==> config.mk <==
export PLATFORM = ihp-sg13g2
export DESIGN_NAME = mux2_arbiter_flat
export DESIGN_NICKNAME = d
export VERILOG_FILES = /design/src/rtl/mux2_arbiter_if.sv /design/src/rtl/mux2_arbiter.sv /design/src/flat_wrapper.sv
export SDC_FILE = /design/constraint.sdc
export NUM_CORES = 1
export LEC_CHECK = 0
export ABC_AREA = 1
export BUFFER_PORTS_ARGS = -buffer_cell sg13g2_buf_2
export CORE_AREA = 18 18 81 84
export DETAILED_ROUTE_END_ITERATION = 10
export DIE_AREA = 0 0 99 102
export PLACE_DENSITY = 0.64
export SKIP_LAST_GASP = 1
export SYNTH_ARGS = -nofsm -noshare
export SYNTH_HDL_FRONTEND = slang
export SYNTH_SLANG_ARGS = --single-unit
==> constraint.sdc <==
create_clock -name clk -period 1.15 [get_ports clk]
set_input_delay 0.115 -clock clk [delete_from_list [all_inputs] [get_ports clk]]
set_output_delay 0.115 -clock clk [all_outputs]
set_load 0.01 [all_outputs]
==> src/rtl/mux2_arbiter_if.sv <==
// ---------------------------------------------------------------------------
// mux2_arbiter_if
// Bundle of the request/data/handshake signals between two sources, the
// arbiter and the downstream consumer.
//   REQ0/REQ1 : source n has a beat on Dn (held until ACKn)
//   D0/D1     : source data, W bits
//   ACK0/ACK1 : source n beat accepted this cycle
//   Y         : muxed data, Y = S ? D1 : D0
//   VLD/RDY   : valid/ready toward the consumer
//   S         : registered mux select (1 selects D1)
//   BUSY      : a grant is active
// Handshake: a beat moves when VLD & RDY are both high at a rising clock
// edge; VLD never depends on RDY, and a source holds REQn/Dn until ACKn.
// master : the environment side (sources + consumer)
// slave  : the arbiter side
// ---------------------------------------------------------------------------
interface mux2_arbiter_if #(
    parameter int W = 8
);
    logic         REQ0;
    logic         REQ1;
    logic [W-1:0] D0;
    logic [W-1:0] D1;
    logic         ACK0;
    logic         ACK1;
    logic [W-1:0] Y;
    logic         VLD;
    logic         RDY;
    logic         S;
    logic         BUSY;

    modport master (
        output REQ0, REQ1, D0, D1, RDY,
        input  ACK0, ACK1, Y, VLD, S, BUSY
    );

    modport slave (
        input  REQ0, REQ1, D0, D1, RDY,
        output ACK0, ACK1, Y, VLD, S, BUSY
    );
endinterface

==> src/rtl/mux2_arbiter.sv <==
// ---------------------------------------------------------------------------
// mux2_arbiter
// Two-requester round-robin arbiter with bounded bursts for a 2:1 mux
// datapath. The owner of the shared output Y is chosen per grant; each grant
// accepts at most MAX_BURST beats before the other source gets a turn.
// Ports:
//   clk     : rising-edge clock
//   rst     : synchronous active-high reset
//   bus     : mux2_arbiter_if.slave (REQ/D/ACK, Y/VLD/RDY, S, BUSY)
//   state_o : debug view of the FSM state (0 IDLE, 1 GRANT0, 2 GRANT1)
// ---------------------------------------------------------------------------

// Single-bit 2:1 mux cell used to build the Y path.
module mux2_1 (
    input  logic a_i,
    input  logic b_i,
    input  logic s_i,
    output logic y_o
);
    assign y_o = s_i ? b_i : a_i;
endmodule

module mux2_arbiter #(
    parameter int W         = 8,
    parameter int MAX_BURST = 4
) (
    input  logic          clk,
    input  logic          rst,
    mux2_arbiter_if.slave bus,
    output logic [1:0]    state_o
);
    typedef enum logic [1:0] {
        IDLE   = 2'd0,
        GRANT0 = 2'd1,
        GRANT1 = 2'd2
    } state_t;

    localparam logic [3:0] MAX_B = 4'(MAX_BURST);

    state_t     state_q;
    logic       s_q;
    logic       last_q;
    logic [3:0] cnt_q;

    logic       req_own;
    logic       req_oth;
    logic       xfer;
    logic [3:0] cnt_d;
    logic       burst_done;

    // Requests seen from the point of view of the current grant holder.
    assign req_own = (state_q == GRANT1) ? bus.REQ1 : bus.REQ0;
    assign req_oth = (state_q == GRANT1) ? bus.REQ0 : bus.REQ1;

    // Nothing is offered or acknowledged during the reset cycle, so a beat
    // presented then is never half-accepted.
    assign bus.VLD  = ~rst & (((state_q == GRANT0) & bus.REQ0) |
                              ((state_q == GRANT1) & bus.REQ1));
    assign bus.ACK0 = ~rst & (state_q == GRANT0) & bus.REQ0 & bus.RDY;
    assign bus.ACK1 = ~rst & (state_q == GRANT1) & bus.REQ1 & bus.RDY;
    assign bus.BUSY = (state_q != IDLE);
    assign bus.S    = s_q;
    assign state_o  = state_q;

    assign xfer       = bus.VLD & bus.RDY;
    assign cnt_d      = cnt_q + 4'd1;
    assign burst_done = xfer & (cnt_d == MAX_B);

    always_ff @(posedge clk) begin
        if (rst) begin
            state_q <= IDLE;
            s_q     <= 1'b0;
            last_q  <= 1'b1;    // source 0 wins the first tie
            cnt_q   <= 4'd0;
        end else begin
            case (state_q)
                IDLE: begin
                    if (bus.REQ0 & bus.REQ1) begin
                        state_q <= last_q ? GRANT0 : GRANT1;
                        s_q     <= ~last_q;
                        last_q  <= ~last_q;
                        cnt_q   <= 4'd0;
                    end else if (bus.REQ0) begin
                        state_q <= GRANT0;
                        s_q     <= 1'b0;
                        last_q  <= 1'b0;
                        cnt_q   <= 4'd0;
                    end else if (bus.REQ1) begin
                        state_q <= GRANT1;
                        s_q     <= 1'b1;
                        last_q  <= 1'b1;
                        cnt_q   <= 4'd0;
                    end
                end
                GRANT0, GRANT1: begin
                    if (!req_own || burst_done) begin
                        if (req_oth) begin
                            // Handover: state and S move together so Y
                            // switches source with no bubble.
                            state_q <= (state_q == GRANT0) ? GRANT1 : GRANT0;
                            s_q     <= ~s_q;
                            last_q  <= ~s_q;
                            cnt_q   <= 4'd0;
                        end else if (req_own) begin
                            // Burst exhausted with no competitor: re-grant.
                            cnt_q   <= 4'd0;
                        end else begin
                            state_q <= IDLE;
                            cnt_q   <= 4'd0;
                        end
                    end else if (xfer) begin
                        cnt_q <= cnt_d;
                    end
                end
                default: begin
                    state_q <= IDLE;
                    cnt_q   <= 4'd0;
                end
            endcase
        end
    end

    for (genvar i = 0; i < W; i++) begin : g_ymux
        mux2_1 u_mux (
            .a_i (bus.D0[i]),
            .b_i (bus.D1[i]),
            .s_i (s_q),
            .y_o (bus.Y[i])
        );
    end
endmodule
==> src/flat_wrapper.sv <==
// flat-port wrapper written by rule: the top's interface ports become plain ports
module mux2_arbiter_flat 
#(
    parameter int W         = 8,
    parameter int MAX_BURST = 4
)
  (clk, rst, state_o, bus_REQ0, bus_REQ1, bus_D0, bus_D1, bus_RDY, bus_ACK0, bus_ACK1, bus_Y, bus_VLD, bus_S, bus_BUSY);
  mux2_arbiter_if #(.W(W)) bus_i ();
  input  logic clk;
  input  logic rst;
  output logic [1:0] state_o;
  input wire logic [$bits(bus_i.REQ0)-1:0] bus_REQ0;
  input wire logic [$bits(bus_i.REQ1)-1:0] bus_REQ1;
  input wire logic [$bits(bus_i.D0)-1:0] bus_D0;
  input wire logic [$bits(bus_i.D1)-1:0] bus_D1;
  input wire logic [$bits(bus_i.RDY)-1:0] bus_RDY;
  output wire logic [$bits(bus_i.ACK0)-1:0] bus_ACK0;
  output wire logic [$bits(bus_i.ACK1)-1:0] bus_ACK1;
  output wire logic [$bits(bus_i.Y)-1:0] bus_Y;
  output wire logic [$bits(bus_i.VLD)-1:0] bus_VLD;
  output wire logic [$bits(bus_i.S)-1:0] bus_S;
  output wire logic [$bits(bus_i.BUSY)-1:0] bus_BUSY;
  assign bus_i.REQ0 = bus_REQ0;
  assign bus_i.REQ1 = bus_REQ1;
  assign bus_i.D0 = bus_D0;
  assign bus_i.D1 = bus_D1;
  assign bus_i.RDY = bus_RDY;
  assign bus_ACK0 = bus_i.ACK0;
  assign bus_ACK1 = bus_i.ACK1;
  assign bus_Y = bus_i.Y;
  assign bus_VLD = bus_i.VLD;
  assign bus_S = bus_i.S;
  assign bus_BUSY = bus_i.BUSY;
  mux2_arbiter #(.W(W), .MAX_BURST(MAX_BURST)) u_core (.clk(clk), .rst(rst), .bus(bus_i), .state_o(state_o));
endmodule
==> run summary, run 1 <==
Run status = complete, no violations
Largest net degree at the start of global routing = 9
Wire length after detailed routing = 2.71 mm
Total GRT Usage = 3.85%
Cells traversed along the worst timing path = nand3_1 > nand2_2 > nand2_2 > a21oi_2 > nand2_2 > a21oi_2
Wire length on Metal2 = 1.34 mm
WL Metal4 = 15 µm
Part of the Yosys area used for sequential elements = 30.4%
CP required = 1.18 ns
Cell with the most instances on the worst path = sg13g2_nand2_2
CTS Root Buffer Type = sg13g2_buf_2
Via count = 707
CP top delay family = simple AND/OR/NAND/NOR gates
Min-Delay Path Depth = 4
Max-fanout violation count = 0
Max_slew headroom = 92.5%
Initial antenna violation count = 0
Amount of wire on Metal3 after detailed routing = 1.36 mm
Count of H-tree levels built during CTS = 1
I/O pin count = 36
Time the final worst path needs with I/O delays and setup = 1.05 ns
Cts hold-fix bufs = 0
Routed Antenna Nets = 0
# setup viols final = 0
Setup Skew = 0.00343 ns
Count of final hold-check violations = 0
Category of the worst setup path capture point = flop
Maximum fanout encountered on the critical timing path = 8
Worst R2R Setup Slack = 0.10 ns
Actual transition at the worst max-transition pin = 0.187 ns
Area of the mapped netlist = 0.00129 mm²
I/O Buffers = 35
Hold endpoint = u_core.state_o[0]$_SDFFE_PP0P_
Leading cell type in the layout, fill and taps excluded = sg13g2_buf_2
Net count, final = 162
Wire length per cell = 19.5 µm
Maximum buffer depth of the clock tree = 2
Iteration-0 DRC count of the detailed router = 20
Full die area = 0.0101 mm²
Logic depth of the worst register-to-register path = 6
Kind of path behind the tightest hold check = in -> reg
Post-CTS resize count = 0
Top library cells by usage in the layout, fill and taps aside = 39 x sg13g2_buf_2, 20 x sg13g2_nand2_1, 9 x sg13g2_nand3_1, 9 x sg13g2_a21oi_1
Largest voltage drop on the vdd net = 3970 µV
Fraction of final layout cells sized beyond drive strength 1 = 36.0%
Setup Buffers After CTS = 0
Post-route clock period utilization = 91.1%
TritonCTS clock tree = done
Mapped Cells = 99
Leakage component of the power = 157 nW
Well tap count = 0
RSZ-0062 raised after global routing = yes
Primary FF master, synth = sg13g2_dfrbpq_1
Clk sinks = 8
Row count = 17
Number of distinct library cells after synthesis = 23
Pre-CTS setup slack = 0.0902 ns
Num CTS Buffers = 3
Vias in the first global route = 729
Antenna Diode Count = 0
Sum of buffers and inverters on the critical path = 0
Initial Util = 32.1%
Peak clock frequency supported by timing = 954 MHz
Clock Latency Late Sink = 0.15 ns
Power per cell area = 843 mW/mm²
Avg Inst Size Synth = 13.0 µm²
Final count of pins violating max slew = 0
Worst Min Path Start = rst
Total iterations of the first detailed-routing run = 4
Routability cong. = 0.460
HPWL after detailed placement = 2.38 mm
CP arrival = 1.08 ns
Count of max-cap constraint violations = 0
Clock transition at the register clock pins on the worst setup and hold paths after CTS = 0.05 ns
Total design power = 1.36 mW
Width of the chip = 99 µm
Vertical die dimension = 102 µm
Source of the worst register-to-register timing path = u_core.state_o[1]$_SDFFE_PP0P_
Kind of start point of the critical path = flop
Total core area = 0.00401 mm²
Vias per inst = 5.09
Yosys reg bits = 8
Cell with the largest stage delay on the worst path = sg13g2_dfrbpq_1
Leftover overflow at the end of global routing = 0
Wire length of the first global-routing pass = 4.33 mm
Worst Hold Margin = 0.175 ns
RR Endpoint = u_core.cnt_q[2]$_SDFFE_PP0P_
Class of the most critical setup path = reg -> reg
Top routing layer in use = Metal4
Setup slack after layout = 0.102 ns
Synth-to-layout area growth = 25.5%
Synthesis warning total = 1
Total DRC errors in the routed layout = 0
Slowest cell delay on critical path = 0.26 ns
worst register-to-register path, stage by stage, from the launching register on:
cell	delay [ns]
sg13g2_dfrbpq_1	0.26
sg13g2_nand3_1	0.18
sg13g2_nand2_2	0.12
sg13g2_nand2_2	0.15
sg13g2_a21oi_2	0.09
sg13g2_nand2_2	0.06
sg13g2_a21oi_2	0.06
registers in the layout (all words and copies together), names as in the netlist:
| name | count |
|---|---|
| u_core.cnt_q | 4 |
| u_core.state_o | 2 |
| u_core.bus.S | 1 |
| u_core.last_q | 1 |
layout make-up:
cell class	instances	area (µm²)
fill	262	2390
multi-input combinational	73	731
clock buffer	3	27.2
sequential	8	392
timing repair buffer	40	356
tie	8	58.1
inverter	7	52.6
where the power goes:
group	internal (mW)	switching [mW]	total [mW]
sequential	0.486	0.0675	0.553
clock	0.0515	0.0564	0.108
combinational	0.332	0.370	0.702
how the worst max path moves through the flow:
stage / startpoint / to / slack, ns / cells after the start
final: u_core.state_o[1]$_SDFFE_PP0P_ / u_core.cnt_q[2]$_SDFFE_PP0P_ / 0.10 / 6
after global routing: u_core.state_o[1]$_SDFFE_PP0P_ / u_core.state_o[1]$_SDFFE_PP0P_ / -0.003 / 7
after CTS: u_core.state_o[1]$_SDFFE_PP0P_ / u_core.state_o[1]$_SDFFE_PP0P_ / 0.07 / 7
after detailed placement: u_core.state_o[1]$_SDFFE_PP0P_ / u_core.state_o[1]$_SDFFE_PP0P_ / 0.09 / 7
after global placement: u_core.state_o[1]$_SDFFE_PP0P_ / u_core.state_o[1]$_SDFFE_PP0P_ / 0.12 / 7
after floorplan: u_core.state_o[1]$_SDFFE_PP0P_ / u_core.cnt_q[2]$_SDFFE_PP0P_ / 0.17 / 7
through the flow:
step	setup TNS, ns	utilization, %	std cells	cell area, µm²
finish	0	40.3	139	1620
global route	-0.00583	40.3	139	1620
CTS	0	40.1	139	1610
detailed placement	0	39.4	136	1580
global placement	0	39.4	136	1580
floorplan	0	-	106	1340
synth_stat cells (2+ instances only):
| cell type | number | area [µm²] |
|---|---|---|
| sg13g2_xnor2_1 | 2 | 29.0 |
| sg13g2_nor2_1 | 7 | 50.8 |
| sg13g2_inv_1 | 5 | 27.2 |
| sg13g2_mux2_1 | 8 | 145 |
| sg13g2_nand2b_1 | 2 | 18.1 |
| sg13g2_a21oi_1 | 9 | 81.6 |
| sg13g2_dfrbpq_1 | 8 | 392 |
| sg13g2_a21oi_2 | 2 | 29.0 |
| sg13g2_buf_1 | 8 | 58.1 |
| sg13g2_o21ai_1 | 3 | 27.2 |
| sg13g2_nor3_1 | 3 | 27.2 |
| sg13g2_nand2_2 | 4 | 43.5 |
| sg13g2_nand3_1 | 9 | 81.6 |
| sg13g2_nand2_1 | 20 | 145 |
kinds of logic (layout without fill, tap and decap cells):
family | count (synthesis) | in the layout | share of synthesized area, %
buffers and inverters | 17 | 50 | 12.8
XOR/XNOR | 2 | 2 | 2.25
AND/OR/NAND/NOR | 49 | 49 | 32.0
multiplexers | 8 | 8 | 11.3
other | 1 | 8 | 0.563
AO/OA/AOI/OAI | 14 | 14 | 10.7
flip-flops | 8 | 8 | 30.4
routing by layer:
metal | up-vias | track usage, %
Metal5 | - | 0
Metal4 | 0 | 0
Metal3 | 6 | 6.43
Metal2 | 304 | 9.21
Metal1 | 397 | -
Power figures use the tool's default switching activity.
==> run 2, diff against run 1 <==
- PLACE_DENSITY: 0.64 -> 0.65
==> run 2 against run 1 <==
Sequential share of layout area decreased by 0.40 points; design area increased by 1.7%; non-clock buffer count increased by 3; clock skew increased by 0.0054 ns; flip-flop and latch count unchanged; critical path depth increased by 1; worst hold slack got worse by 0.0022 ns; global-route usage about the same; combinational power increased by 3.1%; critical endpoint is now u_core.state_o[0]$_SDFFE_PP0P_; highest routed layer unchanged.
==> run summary, run 2 (synthesized netlist as in run 1, its figures left out) <==
Run status = complete, no violations
Count of H-tree levels built during CTS = 1 (unchanged)
Routability cong. = 0.459 (about the same)
Cts hold-fix bufs = 0 (unchanged)
Wire length of the first global-routing pass = 4.31 mm (-0.51%)
Count of final hold-check violations = 0 (unchanged)
Clock transition at the register clock pins on the worst setup and hold paths after CTS = 0.05 ns (about the same)
Synth-to-layout area growth = 27.6%
Total GRT Usage = 3.89% (+0.042 points)
Width of the chip = 99 µm (unchanged)
Total iterations of the first detailed-routing run = 4 (unchanged)
Maximum buffer depth of the clock tree = 2 (unchanged)
Total design power = 1.38 mW (+1.0%)
Worst R2R Setup Slack = 0.12 ns (+0.02 ns)
Total DRC errors in the routed layout = 0 (unchanged)
Category of the worst setup path capture point = flop
Max_slew headroom = 91.8% (-0.73 points)
Leading cell type in the layout, fill and taps excluded = sg13g2_buf_2
Max FFs per register = 4 (unchanged)
Leftover overflow at the end of global routing = 0 (unchanged)
Full die area = 0.0101 mm² (unchanged)
Initial antenna violation count = 0 (unchanged)
Max-fanout violation count = 0 (unchanged)
Count of max-cap constraint violations = 0 (unchanged)
Initial Util = 32.1% (unchanged)
CP required = 1.19 ns (about the same)
Clock Latency Late Sink = 0.16 ns (about the same)
Post-route clock period utilization = 89.6% (-1.5 points)
Kind of path behind the tightest hold check = in -> reg
Vias per inst = 5.04 (-0.87%)
Register with the most flip-flops = u_core.cnt_q
HPWL after detailed placement = 2.37 mm (-0.20%)
Time the final worst path needs with I/O delays and setup = 1.03 ns (-0.0176 ns)
CTS Root Buffer Type = sg13g2_buf_2
Vias in the first global route = 699 (-4.1%)
Leakage component of the power = 154 nW (-1.7%)
Setup Skew = 0.00879 ns (+0.00536 ns)
Total core area = 0.00401 mm² (unchanged)
CP arrival = 1.07 ns (about the same)
Num CTS Buffers = 3 (unchanged)
Via count = 716 (+1.3%)
Power per cell area = 838 mW/mm² (-0.63%)
Routed Antenna Nets = 0 (unchanged)
Iteration-0 DRC count of the detailed router = 32 (+60%)
# setup viols final = 0 (unchanged)
Net count, final = 165 (+1.9%)
TritonCTS clock tree = done
Maximum fanout encountered on the critical timing path = 7 (-1)
Class of the most critical setup path = reg -> reg
I/O pin count = 36 (unchanged)
Vertical die dimension = 102 µm (unchanged)
I/O Buffers = 35 (unchanged)
Well tap count = 0 (unchanged)
Peak clock frequency supported by timing = 970 MHz (+1.7%)
Kind of start point of the critical path = flop
Largest net degree at the start of global routing = 9 (unchanged)
Largest voltage drop on the vdd net = 6560 µV (+65%)
Final count of pins violating max slew = 0 (unchanged)
Setup TNS Final = 0 ns (unchanged)
Clk sinks = 8 (unchanged)
Row count = 17 (unchanged)
Antenna Diode Count = 0 (unchanged)
Fraction of final layout cells sized beyond drive strength 1 = 35.9% (-0.056 points)
Wire length after detailed routing = 2.76 mm (+2.0%)
Worst Hold Margin = 0.173 ns (-0.00216 ns)
Wire length per cell = 19.5 µm (-0.20%)
Top library cells by usage in the layout, fill and taps aside = 39 x sg13g2_buf_2, 20 x sg13g2_nand2_1, 9 x sg13g2_nand3_1
Actual transition at the worst max-transition pin = 0.205 ns (+0.0183 ns)
## run 2: cell types whose count changed in the layout (fill, tap and decap cells not counted), sizes merged
cell | previous run | this run
buf | 43 | 46
## run 2: path summary, 6_finish.rpt
path / start / endpoint / cells past startpoint
worst min-delay path: rst / u_core.state_o[0]$_SDFFE_PP0P_ / 4
worst max register to register: u_core.state_o[1]$_SDFFE_PP0P_ / u_core.state_o[0]$_SDFFE_PP0P_ / 7
worst max-delay path: u_core.state_o[1]$_SDFFE_PP0P_ / u_core.state_o[0]$_SDFFE_PP0P_ / 7
worst min register to register: u_core.cnt_q[1]$_SDFFE_PP0P_ / u_core.cnt_q[1]$_SDFFE_PP0P_ / 2
## run 2: worst max-delay path, cell delays in order (launching register included)
cell and delay, ns:
sg13g2_dfrbpq_1 0.26, sg13g2_nand3_1 0.15, sg13g2_nand2_2 0.12, sg13g2_nand2_2 0.12
sg13g2_buf_1 0.12, sg13g2_nand3_1 0.05, sg13g2_nand2_1 0.05, sg13g2_nor2_1 0.05
## run 2: what timing repair did
item | in CTS | in global routing
setup buffers | 0 | 2
endpoints found under the setup margin | 0 | 3
resized for setup | 0 | 3
endpoints found under the hold margin | 0 | 0
## run 2: where the power goes
part	switching [mW]	internal, mW
clock	0.0598	0.0516
combinational	0.381	0.343
sequential	0.0565	0.485
total	0.498	0.879
## run 2: cell type report
cell class / instances / area, µm²
clock buffers: 3 / 27.2
tie cells: 8 / 58.1
repair buffers: 43 / 377
flip-flops and latches: 8 / 392
inverters: 7 / 52.6
multi-input cells: 73 / 737
fillers: 267 / 2370
## run 2: layer usage
metal	up-vias	global-route usage [%]	wire length, µm
Metal4	0	0	4
Metal5	-	0	0
Metal3	2	6.24	1310
Metal2	313	9.64	1450
Metal1	401	-	-
## run 2: through the flow
step	setup slack, ns	area [µm²]	cells	utilization (%)
final	0.119	1640	142	41.0
after global routing	-0.00677	1640	142	41.0
after CTS	0.0889	1610	140	40.3
after detailed placement	0.118	1590	137	39.6
after global placement	0.127	1590	137	39.6
after floorplan	0.167	1340	106	-
==> run 3, diff against run 2 <==
- clock period: 1.15 -> 1.2 ns (I/O delays scaled with it)
==> run 3 against run 2 <==
Flip-flop and latch count unchanged; clock-buffer cell count unchanged; sequential power down 1%; combinational power down 6.8%; non-clock buffer count down 3; global-route usage up 0.094 points; sequential share of layout area up 0.40 points; routed wire length up 2.1%; largest cell class unchanged; largest power group unchanged.
==> run summary, run 3 (synthesized netlist as in run 1, its figures left out) <==
Run status = complete, no violations
Maximum buffer depth of the clock tree = 2 (unchanged)
Full die area = 0.0101 mm² (unchanged)
Final count of pins violating max slew = 0 (unchanged)
Register with the most flip-flops = u_core.cnt_q
Largest net degree at the start of global routing = 9 (unchanged)
Leakage component of the power = 155 nW (+0.81%)
Max-fanout violation count = 0 (unchanged)
Power per cell area = 814 mW/mm² (-2.8%)
I/O pin count = 36 (unchanged)
Synth-to-layout area growth = 25.5%
Non-filler instance count after layout = 139 (-2.1%)
Post-route clock period utilization = 87.9% (-1.7 points)
Worst R2R Setup Slack = 0.15 ns (+0.03 ns)
Net count, final = 162 (-1.8%)
Setup slack after layout = 0.145 ns (+0.0258 ns)
Footprint of the multi-input gates = 724 µm² (-1.7%)
CP required = 1.23 ns (+0.04 ns)
Max_slew headroom = 91.8% (about the same)
Wire length per cell = 20.3 µm (+4.3%)
Row count = 17 (unchanged)
Count of H-tree levels built during CTS = 1 (unchanged)
Leftover overflow at the end of global routing = 0 (unchanged)
Time the final worst path needs with I/O delays and setup = 1.05 ns (+0.0242 ns)
Wire length of the first global-routing pass = 4.47 mm (+3.9%)
Vertical die dimension = 102 µm (unchanged)
Total DRC errors in the routed layout = 0 (unchanged)
Total iterations of the first detailed-routing run = 4 (unchanged)
Setup TNS Final = 0 ns (unchanged)
RSZ-0062 raised after global routing = no
Worst Min Path Start = rst
Vias per inst = 5.04 (about the same)
Actual transition at the worst max-transition pin = 0.206 ns (+0.000955 ns)
Total core area = 0.00401 mm² (unchanged)
Count of max-cap constraint violations = 0 (unchanged)
Vias in the first global route = 736 (+5.3%)
# setup viols final = 0 (unchanged)
RR Endpoint = u_core.cnt_q[0]$_SDFFE_PP0P_
Fraction of final layout cells sized beyond drive strength 1 = 36.0% (+0.056 points)
Pre-CTS setup slack = 0.153 ns (+0.0353 ns)
Peak clock frequency supported by timing = 948 MHz (-2.3%)
Largest voltage drop on the vdd net = 11100 µV (+70%)
Clock transition at the register clock pins on the worst setup and hold paths after CTS = 0.05 ns (about the same)
Number of inserted filler cells in the final layout = 270 (+1.1%)
Setup Skew = 0.000303 ns (-0.00849 ns)
CTS Root Buffer Type = sg13g2_buf_2
Kind of path behind the tightest hold check = in -> reg
Top library cells by usage in the layout, fill and taps aside = 39 x sg13g2_buf_2, 20 x sg13g2_nand2_1, 9 x sg13g2_nand3_1, 9 x sg13g2_a21oi_1
Total GRT Usage = 3.98% (+0.094 points)
Width of the chip = 99 µm (unchanged)
Initial antenna violation count = 0 (unchanged)
HPWL after detailed placement = 2.42 mm (+2.1%)
I/O Buffers = 35 (unchanged)
Source of the worst register-to-register timing path = u_core.state_o[0]$_SDFFE_PP0P_
Antenna Diode Count = 0 (unchanged)
Kind of start point of the critical path = flop
Min-Delay Path Depth = 4 (unchanged)
Logic depth of the worst register-to-register path = 6 (-1)
Via count = 701 (-2.1%)
TritonCTS clock tree = done
Final Util = 40.3% (-0.68 points)
Sequential cell area = 392 µm² (unchanged)
Routability cong. = 0.457 (-0.44%)
Hold endpoint = u_core.state_o[0]$_SDFFE_PP0P_
Max FFs per register = 4 (unchanged)
Clock Latency Late Sink = 0.15 ns (about the same)
Num CTS Buffers = 3 (unchanged)
Worst Hold Margin = 0.194 ns (+0.0212 ns)
Dpl cells = 134 (-2.2%)
Class of the most critical setup path = reg -> reg
Wire length after detailed routing = 2.82 mm (+2.1%)
Clk sinks = 8 (unchanged)
Well tap count = 0 (unchanged)
Category of the worst setup path capture point = flop
Count of final hold-check violations = 0 (unchanged)
Routed Antenna Nets = 0 (unchanged)
CP arrival = 1.08 ns (about the same)
Iteration-0 DRC count of the detailed router = 32 (unchanged)
Leading cell type in the layout, fill and taps excluded = sg13g2_buf_2
Cts hold-fix bufs = 0 (unchanged)
Post-Place Cell Area = 0.00157 mm² (-1.4%)
Maximum fanout encountered on the critical timing path = 7 (unchanged)
Total design power = 1.32 mW (-4.4%)
Initial Util = 32.1% (unchanged)
Summed area of non-filler cells in the final layout = 0.00162 mm² (-1.7%)
-- run 3: cell count changes in the layout (fill, tap and decap cells not counted), sizes merged --
cell,change
buf,-3
-- run 3: critical path, stage by stage, from the launching register on --
cell and delay (ns):
sg13g2_dfrbpq_1 0.25, sg13g2_inv_2 0.07, sg13g2_nand3_1 0.08, sg13g2_nand2_2 0.12, sg13g2_a21oi_1 0.20, sg13g2_nand3_1 0.13, sg13g2_a21oi_1 0.08
-- run 3: layer usage --
metal,wire (µm),vias to the layer above,GRT usage [%]
Metal5,0,-,0
Metal4,5,0,0
Metal3,1380,4,6.69
Metal2,1440,301,9.50
Metal1,-,396,-
-- run 3: cell type report --
type,count,share of cell area [%]
Tie cell,8,3.59
Clock buffer,3,1.68
Timing Repair Buffer,40,22.4
Multi-Input combinational cell,73,44.8
Inverter,7,3.25
Sequential cell,8,24.2
-- run 3: where the power goes --
part           total (mW)  switching, mW  internal [mW]
sequential          0.534         0.0692          0.465
clock               0.107         0.0574         0.0495
combinational       0.675          0.347          0.328
-- run 3: how the worst max path moves through the flow --
stage | startpoint | endpoint | slack, ns
6_report | u_core.state_o[0]$_SDFFE_PP0P_ | u_core.cnt_q[0]$_SDFFE_PP0P_ | 0.15
3_5_place_dp | u_core.state_o[1]$_SDFFE_PP0P_ | u_core.state_o[1]$_SDFFE_PP0P_ | 0.15
4_1_cts | u_core.state_o[1]$_SDFFE_PP0P_ | u_core.state_o[1]$_SDFFE_PP0P_ | 0.13
5_1_grt | u_core.state_o[0]$_SDFFE_PP0P_ | u_core.cnt_q[0]$_SDFFE_PP0P_ | 0.004
3_3_place_gp | u_core.state_o[1]$_SDFFE_PP0P_ | u_core.state_o[1]$_SDFFE_PP0P_ | 0.13
2_1_floorplan | u_core.state_o[1]$_SDFFE_PP0P_ | u_core.cnt_q[2]$_SDFFE_PP0P_ | 0.22
-- run 3: repair_timing --
item	in CTS	in global routing
endpoints found under the setup margin	0	2
setup buffers	0	2
gates resized for setup	0	1
